===== config.mk =====
export PLATFORM = ihp-sg13g2
export DESIGN_NAME = codec_share_arbiter
export DESIGN_NICKNAME = d
export VERILOG_FILES = /design/src/rtl/codec_share_arbiter_pkg.sv /design/src/rtl/codec_share_arbiter_byte_codec.sv /design/src/rtl/codec_share_arbiter.sv
export SDC_FILE = /design/constraint.sdc
export NUM_CORES = 1
export LEC_CHECK = 0
export BUFFER_PORTS_ARGS = -buffer_cell sg13g2_buf_2
export CAP_MARGIN = 25
export CORE_MARGIN = 24
export CORE_UTILIZATION = 30
export CTS_CLUSTER_SIZE = 5
export DETAILED_ROUTE_END_ITERATION = 12
export GPL_TIMING_DRIVEN = 0
export RECOVER_POWER = 50
export SLEW_MARGIN = 10
export SYNTH_ARGS = -nofsm -noshare
export SYNTH_HDL_FRONTEND = slang
export SYNTH_SLANG_ARGS = --single-unit

===== constraint.sdc =====
create_clock -name clk -period 1.3 [get_ports clk]
set_input_delay 0.13 -clock clk [delete_from_list [all_inputs] [get_ports clk]]
set_output_delay 0.13 -clock clk [all_outputs]
set_load 0.05 [all_outputs]

===== src/rtl/codec_share_arbiter_pkg.sv =====
// Shared definitions for the codec-sharing arbiter: default width, output-stage
// state encoding and requester ids.
package codec_share_arbiter_pkg;

  localparam int DATA_W_DEF = 8;

  typedef enum logic {
    ST_EMPTY = 1'b0,
    ST_FULL  = 1'b1
  } state_e;

  localparam logic REQ0 = 1'b0;
  localparam logic REQ1 = 1'b1;

endpackage


===== src/rtl/codec_share_arbiter_byte_codec.sv =====
// Combinational byte codec: bit-reverse then invert. Applying it twice returns
// the original value, so one instance serves both encode and decode.
module byte_codec #(
  parameter int DATA_W = 8
) (
  input  logic [DATA_W-1:0] in_data,
  output logic [DATA_W-1:0] out_data
);

  // Mirror the bit order and complement each bit.
  always_comb begin
    out_data = {DATA_W{1'b0}};
    for (int i = 0; i < DATA_W; i++) begin
      out_data[i] = ~in_data[DATA_W-1-i];
    end
  end

endmodule


===== src/rtl/codec_share_arbiter.sv =====
// Round-robin arbiter sharing one byte codec between two requesters, with a
// single registered output stage tagged by source and saturating grant counters.
module codec_share_arbiter
  import codec_share_arbiter_pkg::*;
#(
  parameter int DATA_W = DATA_W_DEF,
  parameter int CNT_W  = 16
) (
  input  logic              clk,
  input  logic              rst,
  input  logic              req0_valid,
  input  logic [DATA_W-1:0] req0_data,
  output logic              req0_ready,
  input  logic              req1_valid,
  input  logic [DATA_W-1:0] req1_data,
  output logic              req1_ready,
  output logic              out_valid,
  output logic [DATA_W-1:0] out_data,
  output logic              out_src,
  input  logic              out_ready,
  output logic [CNT_W-1:0]  grant_cnt0,
  output logic [CNT_W-1:0]  grant_cnt1,
  output logic              busy
);

  state_e            state_q, state_d;
  logic [DATA_W-1:0] out_data_q, out_data_d;
  logic              out_src_q, out_src_d;
  logic              last_grant_q, last_grant_d;
  logic [CNT_W-1:0]  cnt0_q, cnt0_d;
  logic [CNT_W-1:0]  cnt1_q, cnt1_d;

  logic              can_load_s;
  logic              grant0_s;
  logic              grant1_s;
  logic [DATA_W-1:0] sel_data_s;
  logic [DATA_W-1:0] coded_s;

  function automatic logic [CNT_W-1:0] sat_inc(input logic [CNT_W-1:0] v);
    if (v == {CNT_W{1'b1}}) begin
      return v;
    end else begin
      return v + {{(CNT_W-1){1'b0}}, 1'b1};
    end
  endfunction

  // Arbitration: readies are held low during reset so no handshake completes.
  always_comb begin
    can_load_s = 1'b0;
    grant0_s   = 1'b0;
    grant1_s   = 1'b0;
    if (rst) begin
      can_load_s = 1'b0;
    end else if (state_q == ST_EMPTY) begin
      can_load_s = 1'b1;
    end else begin
      can_load_s = out_ready;
    end
    if (!can_load_s) begin
      grant0_s = 1'b0;
      grant1_s = 1'b0;
    end else if (req0_valid && req1_valid) begin
      if (last_grant_q == REQ1) begin
        grant0_s = 1'b1;
      end else begin
        grant1_s = 1'b1;
      end
    end else begin
      grant0_s = req0_valid;
      grant1_s = req1_valid;
    end
    sel_data_s = grant1_s ? req1_data : req0_data;
  end

  byte_codec #(
    .DATA_W(DATA_W)
  ) u_codec (
    .in_data (sel_data_s),
    .out_data(coded_s)
  );

  // Output stage FSM, source tag, round-robin pointer and counters.
  always_comb begin
    state_d      = state_q;
    out_data_d   = out_data_q;
    out_src_d    = out_src_q;
    last_grant_d = last_grant_q;
    cnt0_d       = cnt0_q;
    cnt1_d       = cnt1_q;
    if (grant0_s || grant1_s) begin
      state_d      = ST_FULL;
      out_data_d   = coded_s;
      out_src_d    = grant1_s ? REQ1 : REQ0;
      last_grant_d = grant1_s ? REQ1 : REQ0;
      if (grant1_s) begin
        cnt1_d = sat_inc(cnt1_q);
      end else begin
        cnt0_d = sat_inc(cnt0_q);
      end
    end else begin
      case (state_q)
        ST_EMPTY: state_d = ST_EMPTY;
        ST_FULL:  state_d = out_ready ? ST_EMPTY : ST_FULL;
        default:  state_d = ST_EMPTY;
      endcase
    end
  end

  // State registers with synchronous reset.
  always_ff @(posedge clk) begin
    if (rst) begin
      state_q      <= ST_EMPTY;
      out_data_q   <= {DATA_W{1'b0}};
      out_src_q    <= REQ0;
      last_grant_q <= REQ1;
      cnt0_q       <= {CNT_W{1'b0}};
      cnt1_q       <= {CNT_W{1'b0}};
    end else begin
      state_q      <= state_d;
      out_data_q   <= out_data_d;
      out_src_q    <= out_src_d;
      last_grant_q <= last_grant_d;
      cnt0_q       <= cnt0_d;
      cnt1_q       <= cnt1_d;
    end
  end

  assign req0_ready = grant0_s;
  assign req1_ready = grant1_s;
  assign out_valid  = (state_q == ST_FULL);
  assign busy       = (state_q == ST_FULL);
  assign out_data   = out_data_q;
  assign out_src    = out_src_q;
  assign grant_cnt0 = cnt0_q;
  assign grant_cnt1 = cnt1_q;

endmodule


==> flow_metrics.py, run 1 <==
metrics = {
    "run_status": {
        "run_status": "finished clean",
    },
    "clock_tree": {
        "clkTransAtPathRegs_ns": 0.05,
        "clockBufferDepth": 2,
        "clock_sinks": 43,
        "cts_tree": "built",
        "cts_buffers": 9,
        "clock_latency_ns": 0.23,
        "cts_hold_buf": 0,
        "cts_root_buffer": "buf_4",
        "htreeDepth": 3,
    },
    "yosys": {
        "syn-cell-area_um2": 4170,
        "synth_mux_area_frac": 0,
        "synthSimpleGateAreaFrac": 0.319,
        "synth_comb_area_leader": "simple AND/OR/NAND/NOR gates",
        "synth_seq_cells": 43,
        "synth_cell_types": 29,
        "synth_xor_area_frac": 0.0139,
        "syn_inst": 266,
        "post-synth-top-area-cell": "dfrbpq_1",
        "yosysSeqAreaShare": 0.506,
        "syn_area_per_cell_um2": 15.7,
        "synth.area.top_cells": "dfrbpq_1 (51%), a21oi_1 (8.3%), nand3_1 (3.9%), nor3_1 (3.7%), nand2_1 (3.5%)",
        "yosysWarnings": 1,
        "synth_compound_area_frac": 0.121,
        "yosysTopAreaCellShare": 0.506,
    },
    "finish": {
        "final_common_cell": "buf_1",
        "area_delta_synth_final_pct": 29.9,
        "stdcell_area_um2": 5410,
        "nNetsFinal": 428,
        "multi_input_area_um2": 1900,
        "ff_latch_area_um2": 2120,
        "nFillCells": 894,
        "insertedDiodeCount": 0,
        "drive_above_1_share": 0.158,
        "layout_common_cells": "buf_1 (56), tiehi (43), buf_2 (38), a21oi_1 (38), dfrbpq_1 (38)",
        "fin_util": 0.406,
    },
    "placed_design": {
        "port-buffer-count": 65,
        "dp_hpwl_um": 7820,
        "place.gp.congestion": 0.524,
        "post_dp_cell_area_um2": 5140,
    },
    "floorplan": {
        "die_y_um": 166,
        "fp.dieW_um": 166,
        "coreArea_um2": 13300,
        "start_util": 0.312,
        "io_pins": 66,
        "die-area_um2": 27500,
        "rows": 30,
        "nWellTaps": 0,
    },
    "sta": {
        "drv_fanout": 0,
        "hold_viol": 0,
        "relSlewSlack": 0.812,
        "fin_crit_sh": 0.969,
        "period_needed_ns": 1.26,
        "worst_pin_slew_ns": 0.472,
        "rsz0062_at_grt": "true",
        "setup_viol": 0,
        "max_freq_mhz": 794,
        "skew_ns": 0.00560,
        "holdWs_ns": 0.0932,
        "slew_viol_final": 0,
    },
    "power_and_ir_drop": {
        "p_seq_frac": 0.689,
        "peakVddDrop_v": 0.00482,
        "p_total_mw": 2.67,
        "clockPowerShare": 0.219,
        "power_density_nw_per_um2": 493,
        "leakage_nw": 506,
        "p_sw_mw": 0.482,
        "comb_power_share": 0.091,
        "p_int_mw": 2.18,
        "p_sw_frac": 0.181,
    },
    "detailed_routing": {
        "num_vias": 2261,
        "routed_wl_um": 9900,
        "drt-initial-drc-count": 124,
        "drt-wirelength-per-cell_um": 24.1,
        "vias_per_cell": 5.50,
        "dr.pass1.iters": 4,
        "drc": 0,
        "ant_nets": 0,
    },
    "critical_path": {
        "start_kind": "flip-flop",
        "path_class": "flip-flop to flip-flop",
        "required_ns": 1.41,
        "reg2reg_depth": 7,
        "end_kind": "flip-flop",
        "crit_fanout": 7,
        "ff2ff_setup_slack_ns": 0.04,
        "cp_data_arrival_time_ns": 1.37,
    },
    "grt": {
        "grt_antenna_before_repair": 0,
        "grt_first_pass_wirelength_um": 15500,
        "grt_pass1_vias": 2314,
        "grt_max_degree": 9,
        "grt.total_usage": 0.0496,
        "overflow": 0,
    },
    "run": {
        "cap_viol_max_count": 0,
    },
    "min_path": {
        "worstHoldPathCells": 3,
        "holdCritPathClass": "input port to flip-flop",
    },
}
==> worst max-delay path, cell delays in order (launching register included) <==
cell	delay, ns
dfrbpq_1	0.21
and2_2	0.12
or4_1	0.19
buf_2	0.11
or4_1	0.27
buf_1	0.10
xor2_1	0.10
nor2_1	0.05
==> timing repair <==
action                                  in CTS  in global routing
endpoints found under the setup margin      24                 22
pin swaps                                    3                  7
resized for setup                            6                 12
endpoints found under the hold margin        0                  0
setup buffers                                4                  9
==> registers in the layout, summed over array words and instances, names as in the netlist <==
name,cells
out_src,1
last_grant_q,1
out_data,8
busy,1
grant_cnt0,16
grant_cnt1,16
==> Yosys cell counts (all sizes together) <==
cell type	instances
a221oi	2
or3	4
and2	12
or4	2
xor2	2
nand2b	11
a21o	1
nand2	20
a21oi	38
tiehi	1
xnor2	2
or2	10
nor4	6
and3	4
nor2b	7
and4	6
inv	15
o21ai	13
nand4	4
nand3	18
nand3b	2
dfrbpq	43
nor3	18
buf	10
nor2	15
==> power groups by stage <==
stage	combinational (mW)	sequential (mW)	clock (mW)
after floorplan	0.100	1.91	0
after CTS	0.244	1.84	0.611
final	0.244	1.84	0.585
after detailed placement	0.238	1.86	0
after global placement	0.227	1.86	0
after global routing	0.269	1.84	0.670
==> cell families after synthesis <==
group,count (synthesis)
AND/OR/NAND/NOR,139
AO/OA/AOI/OAI,54
flip-flops,43
buffers and inverters,25
XOR/XNOR,4
other,1
==> final cells by class <==
type / count / area share
plain buffers: 10 / 0.0148
clock buffers: 10 / 0.0255
clock inverters: 5 / 0.00503
inverters: 15 / 0.0151
multi-input cells: 197 / 0.352
flip-flops and latches: 43 / 0.391
tie cells: 43 / 0.0577
repair buffers: 88 / 0.139
==> routing by layer <==
layer	track usage	share of wire	routed length, µm	up-vias
Metal5	0	0	0	-
Metal4	0	0.018	175	0
Metal3	0.0818	0.47	4670	52
Metal2	0.121	0.51	5060	1005
Metal1	-	-	-	1204
==> worst paths after layout <==
check,start,end
max,last_grant_q,grant_cnt1[11]
min,req1_data[3],out_data[4]
max reg2reg,last_grant_q,grant_cnt1[11]
min reg2reg,grant_cnt1[10],grant_cnt1[10]
==> metrics by stage <==
step                worst slack [ns]  std cells  setup TNS, ns
CTS                           0.0109        402              0
detailed placement            -0.434        383          -5.90
floorplan                     0.0232        308              0
global placement              -0.135        373         -0.807
global route                 -0.0605        411         -0.207
finish                        0.0401        411              0
No activity file was read; power rests on OpenSTA's default activity.
==> inputs of run 2 (changes only) <==
PLACE_DENSITY_LB_ADDON = 0.2   (was default)
==> run 2 against run 1 <==
Against the previous run:
- wire length rose by 1.6%
- largest power group unchanged
- largest cell class unchanged
- worst setup slack improved by 0.034 ns
- sequential share of layout area is 0.41 points lower
- critical path type unchanged
- register-to-register slack improved by 0.03 ns
- flip-flop and latch count unchanged
==> flow_metrics.py, run 2 (synthesis results as in run 1) <==
metrics = {
    "critical_path": {
        "worstReg2RegStart": "busy",
        "cp_slowest_cell": "dfrbpq_2",
        "crit_buf_inv": 3,
        "crit_chain": "nor2b_2 -> nor4_2 -> buf_2 -> and2_1 -> buf_2 -> buf_4 -> nand3_1 -> a221oi_1",
        "crit_family": "simple AND/OR/NAND/NOR gates",
        "end_kind": "flip-flop",
        "path_class": "flip-flop to flip-flop",
        "critical_path.max_stage_delay_ns": 0.20,
        "crit_fanout": 8,
        "cp_data_arrival_time_ns": 1.32,
        "required_ns": 1.39,
        "cp-startpoint": "busy",
        "cpMostUsedCell": "buf_2",
        "start_kind": "flip-flop",
    },
    "power_and_ir_drop": {
        "p_total_mw": 2.69,
        "peakVddDrop_v": 0.00565,
        "power_density_nw_per_um2": 490,
        "leakage_nw": 503,
    },
    "sta": {
        "hold_viol": 0,
        "period_needed_ns": 1.23,
        "holdWs_ns": 0.0863,
        "slew_viol_final": 0,
        "setup_viol": 0,
        "drv_fanout": 0,
        "rsz0062_at_grt": "true",
        "worst_pin_slew_ns": 0.271,
        "max_freq_mhz": 816,
        "relSlewSlack": 0.892,
        "fin_crit_sh": 0.943,
        "skew_ns": 0.00418,
    },
    "detailed_routing": {
        "routed_wl_um": 10100,
        "drt-initial-drc-count": 68,
        "num_vias": 2245,
        "drt-wirelength-per-cell_um": 24.1,
        "ant_nets": 0,
        "dr.pass1.iters": 5,
        "drc": 0,
        "vias_per_cell": 5.37,
    },
    "clock_tree": {
        "cts_root_buffer": "buf_4",
        "clock_sinks": 43,
        "cts_tree": "built",
        "htreeDepth": 3,
        "clock_latency_ns": 0.23,
        "cts_hold_buf": 0,
        "clkTransAtPathRegs_ns": 0.05,
        "cts_buffers": 9,
        "clockBufferDepth": 2,
    },
    "grt": {
        "grt_pass1_vias": 2237,
        "grt_first_pass_wirelength_um": 14900,
        "grt_max_degree": 9,
        "grt.total_usage": 0.0481,
        "grt_antenna_before_repair": 0,
        "overflow": 0,
    },
    "floorplan": {
        "coreArea_um2": 13300,
        "io_pins": 66,
        "die_y_um": 166,
        "start_util": 0.312,
        "nWellTaps": 0,
        "die-area_um2": 27500,
        "rows": 30,
        "fp.dieW_um": 166,
    },
    "placed_design": {
        "place.gp.congestion": 0.530,
        "dp_hpwl_um": 7670,
        "port-buffer-count": 65,
    },
    "finish": {
        "area_delta_synth_final_pct": 31.5,
        "nNetsFinal": 435,
        "layout_common_cells": "buf_1 (67), tiehi (43), a21oi_1 (38), dfrbpq_1 (36), buf_2 (34)",
        "final_common_cell": "buf_1",
        "drive_above_1_share": 0.153,
        "insertedDiodeCount": 0,
    },
    "min_path": {
        "holdCritPathClass": "input port to flip-flop",
        "worst_hold_startpoint": "req1_data[1]",
    },
    "run_status": {
        "run_status": "finished clean",
    },
    "run": {
        "cap_viol_max_count": 0,
    },
}
## run 2: cell types whose count changed in the layout (fill, tap and decap cells not counted), sizes merged
| cell | previous run | this run |
|---|---|---|
| buf | 108 | 115 |
## run 2: routing by layer
metal / part of all wire / vias up / track usage / wire, µm
Metal1: - / 1222 / - / -
Metal2: 0.52 / 993 / 0.112 / 5250
Metal3: 0.47 / 30 / 0.0831 / 4690
Metal4: 0.012 / 0 / 0 / 121
Metal5: 0 / - / 0 / 0
## run 2: tightest hold or removal path: stages
cell	delay [ns]
buf_2	0.05
nand2b_1	0.06
a21oi_1	0.05
## run 2: power breakdown
| group | total (mW) | internal, mW | switching (mW) |
|---|---|---|---|
| registers | 1.84 | 1.82 | 0.0133 |
| logic | 0.249 | 0.0874 | 0.161 |
| clock network | 0.598 | 0.275 | 0.323 |
## run 2: final timing paths
kind / end / slack (ns) / depth (start not counted)
worst min-delay path: out_data[6] / 0.09 / 3
worst min register to register: grant_cnt0[2] / 0.29 / 1
worst max register to register: grant_cnt0[14] / 0.07 / 8
worst max-delay path: grant_cnt0[14] / 0.07 / 8
## run 2: area by class of cell
type	count	area (µm²)
Fill cell	888	7860
Multi-Input combinational cell	197	1910
Clock buffer	10	138
Inverter	15	81.6
Buffer	9	79.8
Tie cell	43	312
Sequential cell	43	2120
Timing Repair Buffer	96	807
Clock inverter	5	27.2
## run 2: stage by stage
stage	setup slack [ns]	cells	instance area, µm²	utilization	setup TNS [ns]
floorplan	0.0232	308	4480	-	0
global placement	-0.168	373	5070	0.380	-1.38
detailed placement	-0.470	383	5140	0.385	-6.27
CTS	0.000439	403	5370	0.402	0
global route	-0.0119	418	5480	0.411	-0.0178
finish	0.0744	418	5480	0.411	0
## run 2: what timing repair did
| item | CTS | global route |
|---|---|---|
| setup buffers | 5 | 16 |
| pin swaps | 2 | 10 |
| setup endpoints to repair | 22 | 26 |
| gates resized for setup | 6 | 16 |
==> inputs of run 3 (changes only) <==
BUFFER_PORTS_ARGS = -buffer_cell sg13g2_buf_4   (was -buffer_cell sg13g2_buf_2)
REMOVE_ABC_BUFFERS = 1   (was default)
==> run 3 against run 2 <==
Against the previous run:
- power is 0.69% lower
- via count is 2.0% lower
- worst setup slack hardly changed
- global-route usage is 0.070 points higher
- die area stayed put
- sequential power hardly changed
- clock skew is 0.00060 ns lower
- wire length is 4.5% lower
- highest routed layer unchanged
==> flow_metrics.py, run 3 (synthesis results as in run 1) <==
metrics = {
    "finish": {
        "instances_no_fill": 402,
        "layout_common_cells": "buf_1 (55), tiehi (43), dfrbpq_1 (41), a21oi_1 (38), buf_4 (38)",
        "insertedDiodeCount": 0,
        "nNetsFinal": 420,
        "fin_util": 0.413,
        "stdcell_area_um2": 5500,
        "final_common_cell": "buf_1",
        "area_delta_synth_final_pct": 32.1,
        "nFillCells": 878,
        "drive_above_1_share": 0.142,
    },
    "detailed_routing": {
        "drt-wirelength-per-cell_um": 23.9,
        "ant_nets": 0,
        "drc": 0,
        "wl_metal3_um": 4410,
        "num_vias": 2199,
        "wl_metal4_um": 123,
        "routed_wl_um": 9610,
        "vias_per_cell": 5.47,
        "drt-initial-drc-count": 60,
        "wl_metal2_um": 5080,
        "dr.pass1.iters": 4,
    },
    "sta": {
        "skew_ns": 0.00358,
        "worst_pin_slew_ns": 0.247,
        "hold_viol": 0,
        "holdWs_ns": 0.0635,
        "drv_fanout": 0,
        "slew_viol_final": 0,
        "relSlewSlack": 0.901,
        "rsz0062_at_grt": "true",
        "period_needed_ns": 1.23,
        "fin_crit_sh": 0.943,
        "setup_viol": 0,
        "max_freq_mhz": 816,
    },
    "grt": {
        "grt.total_usage": 0.0488,
        "overflow": 0,
        "grt_max_degree": 9,
        "grt_first_pass_wirelength_um": 15100,
        "grt_pass1_vias": 2232,
        "grt_antenna_before_repair": 0,
    },
    "power_and_ir_drop": {
        "power_density_nw_per_um2": 485,
        "p_int_mw": 2.19,
        "p_sw_frac": 0.180,
        "p_seq_frac": 0.689,
        "comb_power_share": 0.094,
        "leakage_nw": 503,
        "clockPowerShare": 0.217,
        "p_sw_mw": 0.481,
        "peakVddDrop_v": 0.00439,
    },
    "critical_path": {
        "ff2ff_setup_slack_ns": 0.07,
        "path_class": "flip-flop to flip-flop",
        "start_kind": "flip-flop",
        "cp_slowest_cell": "dfrbpq_1",
        "required_ns": 1.41,
        "reg2reg_depth": 5,
        "crit_buf_inv": 0,
        "crit_fanout": 8,
        "worstReg2RegStart": "grant_cnt0[7]",
        "cp-startpoint": "grant_cnt0[7]",
        "end_kind": "flip-flop",
        "cp_data_arrival_time_ns": 1.34,
        "crit_chain": "nand4_1 -> nor2_1 -> and4_1 -> and2_1 -> nor3_1",
        "worstReg2RegEnd": "grant_cnt0[13]",
        "critical_path.max_stage_delay_ns": 0.26,
        "crit_family": "simple AND/OR/NAND/NOR gates",
    },
    "floorplan": {
        "nWellTaps": 0,
        "die_y_um": 166,
        "io_pins": 66,
        "fp.dieW_um": 166,
        "rows": 30,
        "start_util": 0.312,
        "die-area_um2": 27500,
        "coreArea_um2": 13300,
    },
    "run_status": {
        "run_status": "finished clean",
    },
    "clock_tree": {
        "clkTransAtPathRegs_ns": 0.05,
        "cts_buffers": 9,
        "clock_sinks": 43,
        "htreeDepth": 3,
        "clock_latency_ns": 0.23,
        "cts_root_buffer": "buf_4",
        "cts_tree": "built",
        "clockBufferDepth": 2,
    },
    "run": {
        "cap_viol_max_count": 0,
    },
    "min_path": {
        "min_to": "grant_cnt0[10]",
        "worst_hold_startpoint": "rst",
        "holdCritPathClass": "input port to flip-flop",
        "worstHoldPathCells": 2,
    },
    "placed_design": {
        "port-buffer-count": 65,
        "dp_cells": 378,
        "post_dp_cell_area_um2": 5440,
        "place.gp.congestion": 0.510,
        "dp_hpwl_um": 7470,
    },
}
-- run 3: cell count changes in the layout (fill, tap and decap cells not counted), moves of 2 or more --
cell	change
buf_2	-30
buf_4	+27
buf_1	-12
dfrbpq_1	+5
dfrbpq_2	-5
nand2_1	-2
nand2_2	+2
nor4_1	-2
nor4_2	+2
-- run 3: what timing repair did --
item	in CTS	in global routing
gates resized for setup	10	16
setup buffers	4	7
endpoints found under the hold margin	0	0
hold buffers	0	0
endpoints found under the setup margin	27	28
pin swaps	3	4
-- run 3: final cells by class --
class / count / area [µm²] / area share
clock buffer: 9 / 131 / 0.0237
clock inverter: 5 / 27.2 / 0.00495
inverter: 15 / 81.6 / 0.0148
multi-input combinational: 197 / 1940 / 0.352
sequential: 43 / 2110 / 0.383
tie: 43 / 312 / 0.0567
timing repair buffer: 90 / 904 / 0.164
-- run 3: how the worst max path moves through the flow --
stage / to / slack (ns) / depth (start not counted)
3_3_place_gp: grant_cnt0[7] / -0.75 / 5
5_1_grt: grant_cnt0[0] / -0.03 / 5
6_report: grant_cnt0[13] / 0.07 / 5
3_5_place_dp: out_data[1] / -0.48 / 11
2_1_floorplan: grant_cnt0[7] / -0.77 / 5
4_1_cts: grant_cnt0[0] / 0.003 / 5
-- run 3: worst reg2reg max path: stages, from the launching register on --
cell      delay, ns
dfrbpq_1       0.26
nand4_1        0.25
nor2_1         0.24
and4_1         0.22
and2_1         0.10
nor3_1         0.04
-- run 3: per-layer routing --
layer	part of all wire	global-route usage	up-vias
Metal1	-	-	1194
Metal2	0.53	0.117	966
Metal3	0.46	0.0818	39
Metal4	0.013	0	0
Metal5	0	0	-
-- run 3: per-stage QoR --
step	total power [mW]	setup slack, ns	setup TNS, ns
after floorplan	2.00	-0.775	-14.76
after global placement	2.11	-0.747	-13.19
after detailed placement	2.12	-0.485	-11.99
after CTS	2.71	0.00297	0
after global routing	2.79	-0.0313	-0.0745
final	2.67	0.0741	0
-- run 3: power groups by stage --
stage          sequential (mW)  clock [mW]  combinational, mW
3_5_place_dp              1.86           0              0.259
3_3_place_gp              1.86           0              0.247
5_1_grt                   1.84       0.676              0.275
4_1_cts                   1.84       0.612              0.264
6_report                  1.84       0.579              0.250
2_1_floorplan             1.91           0             0.0856
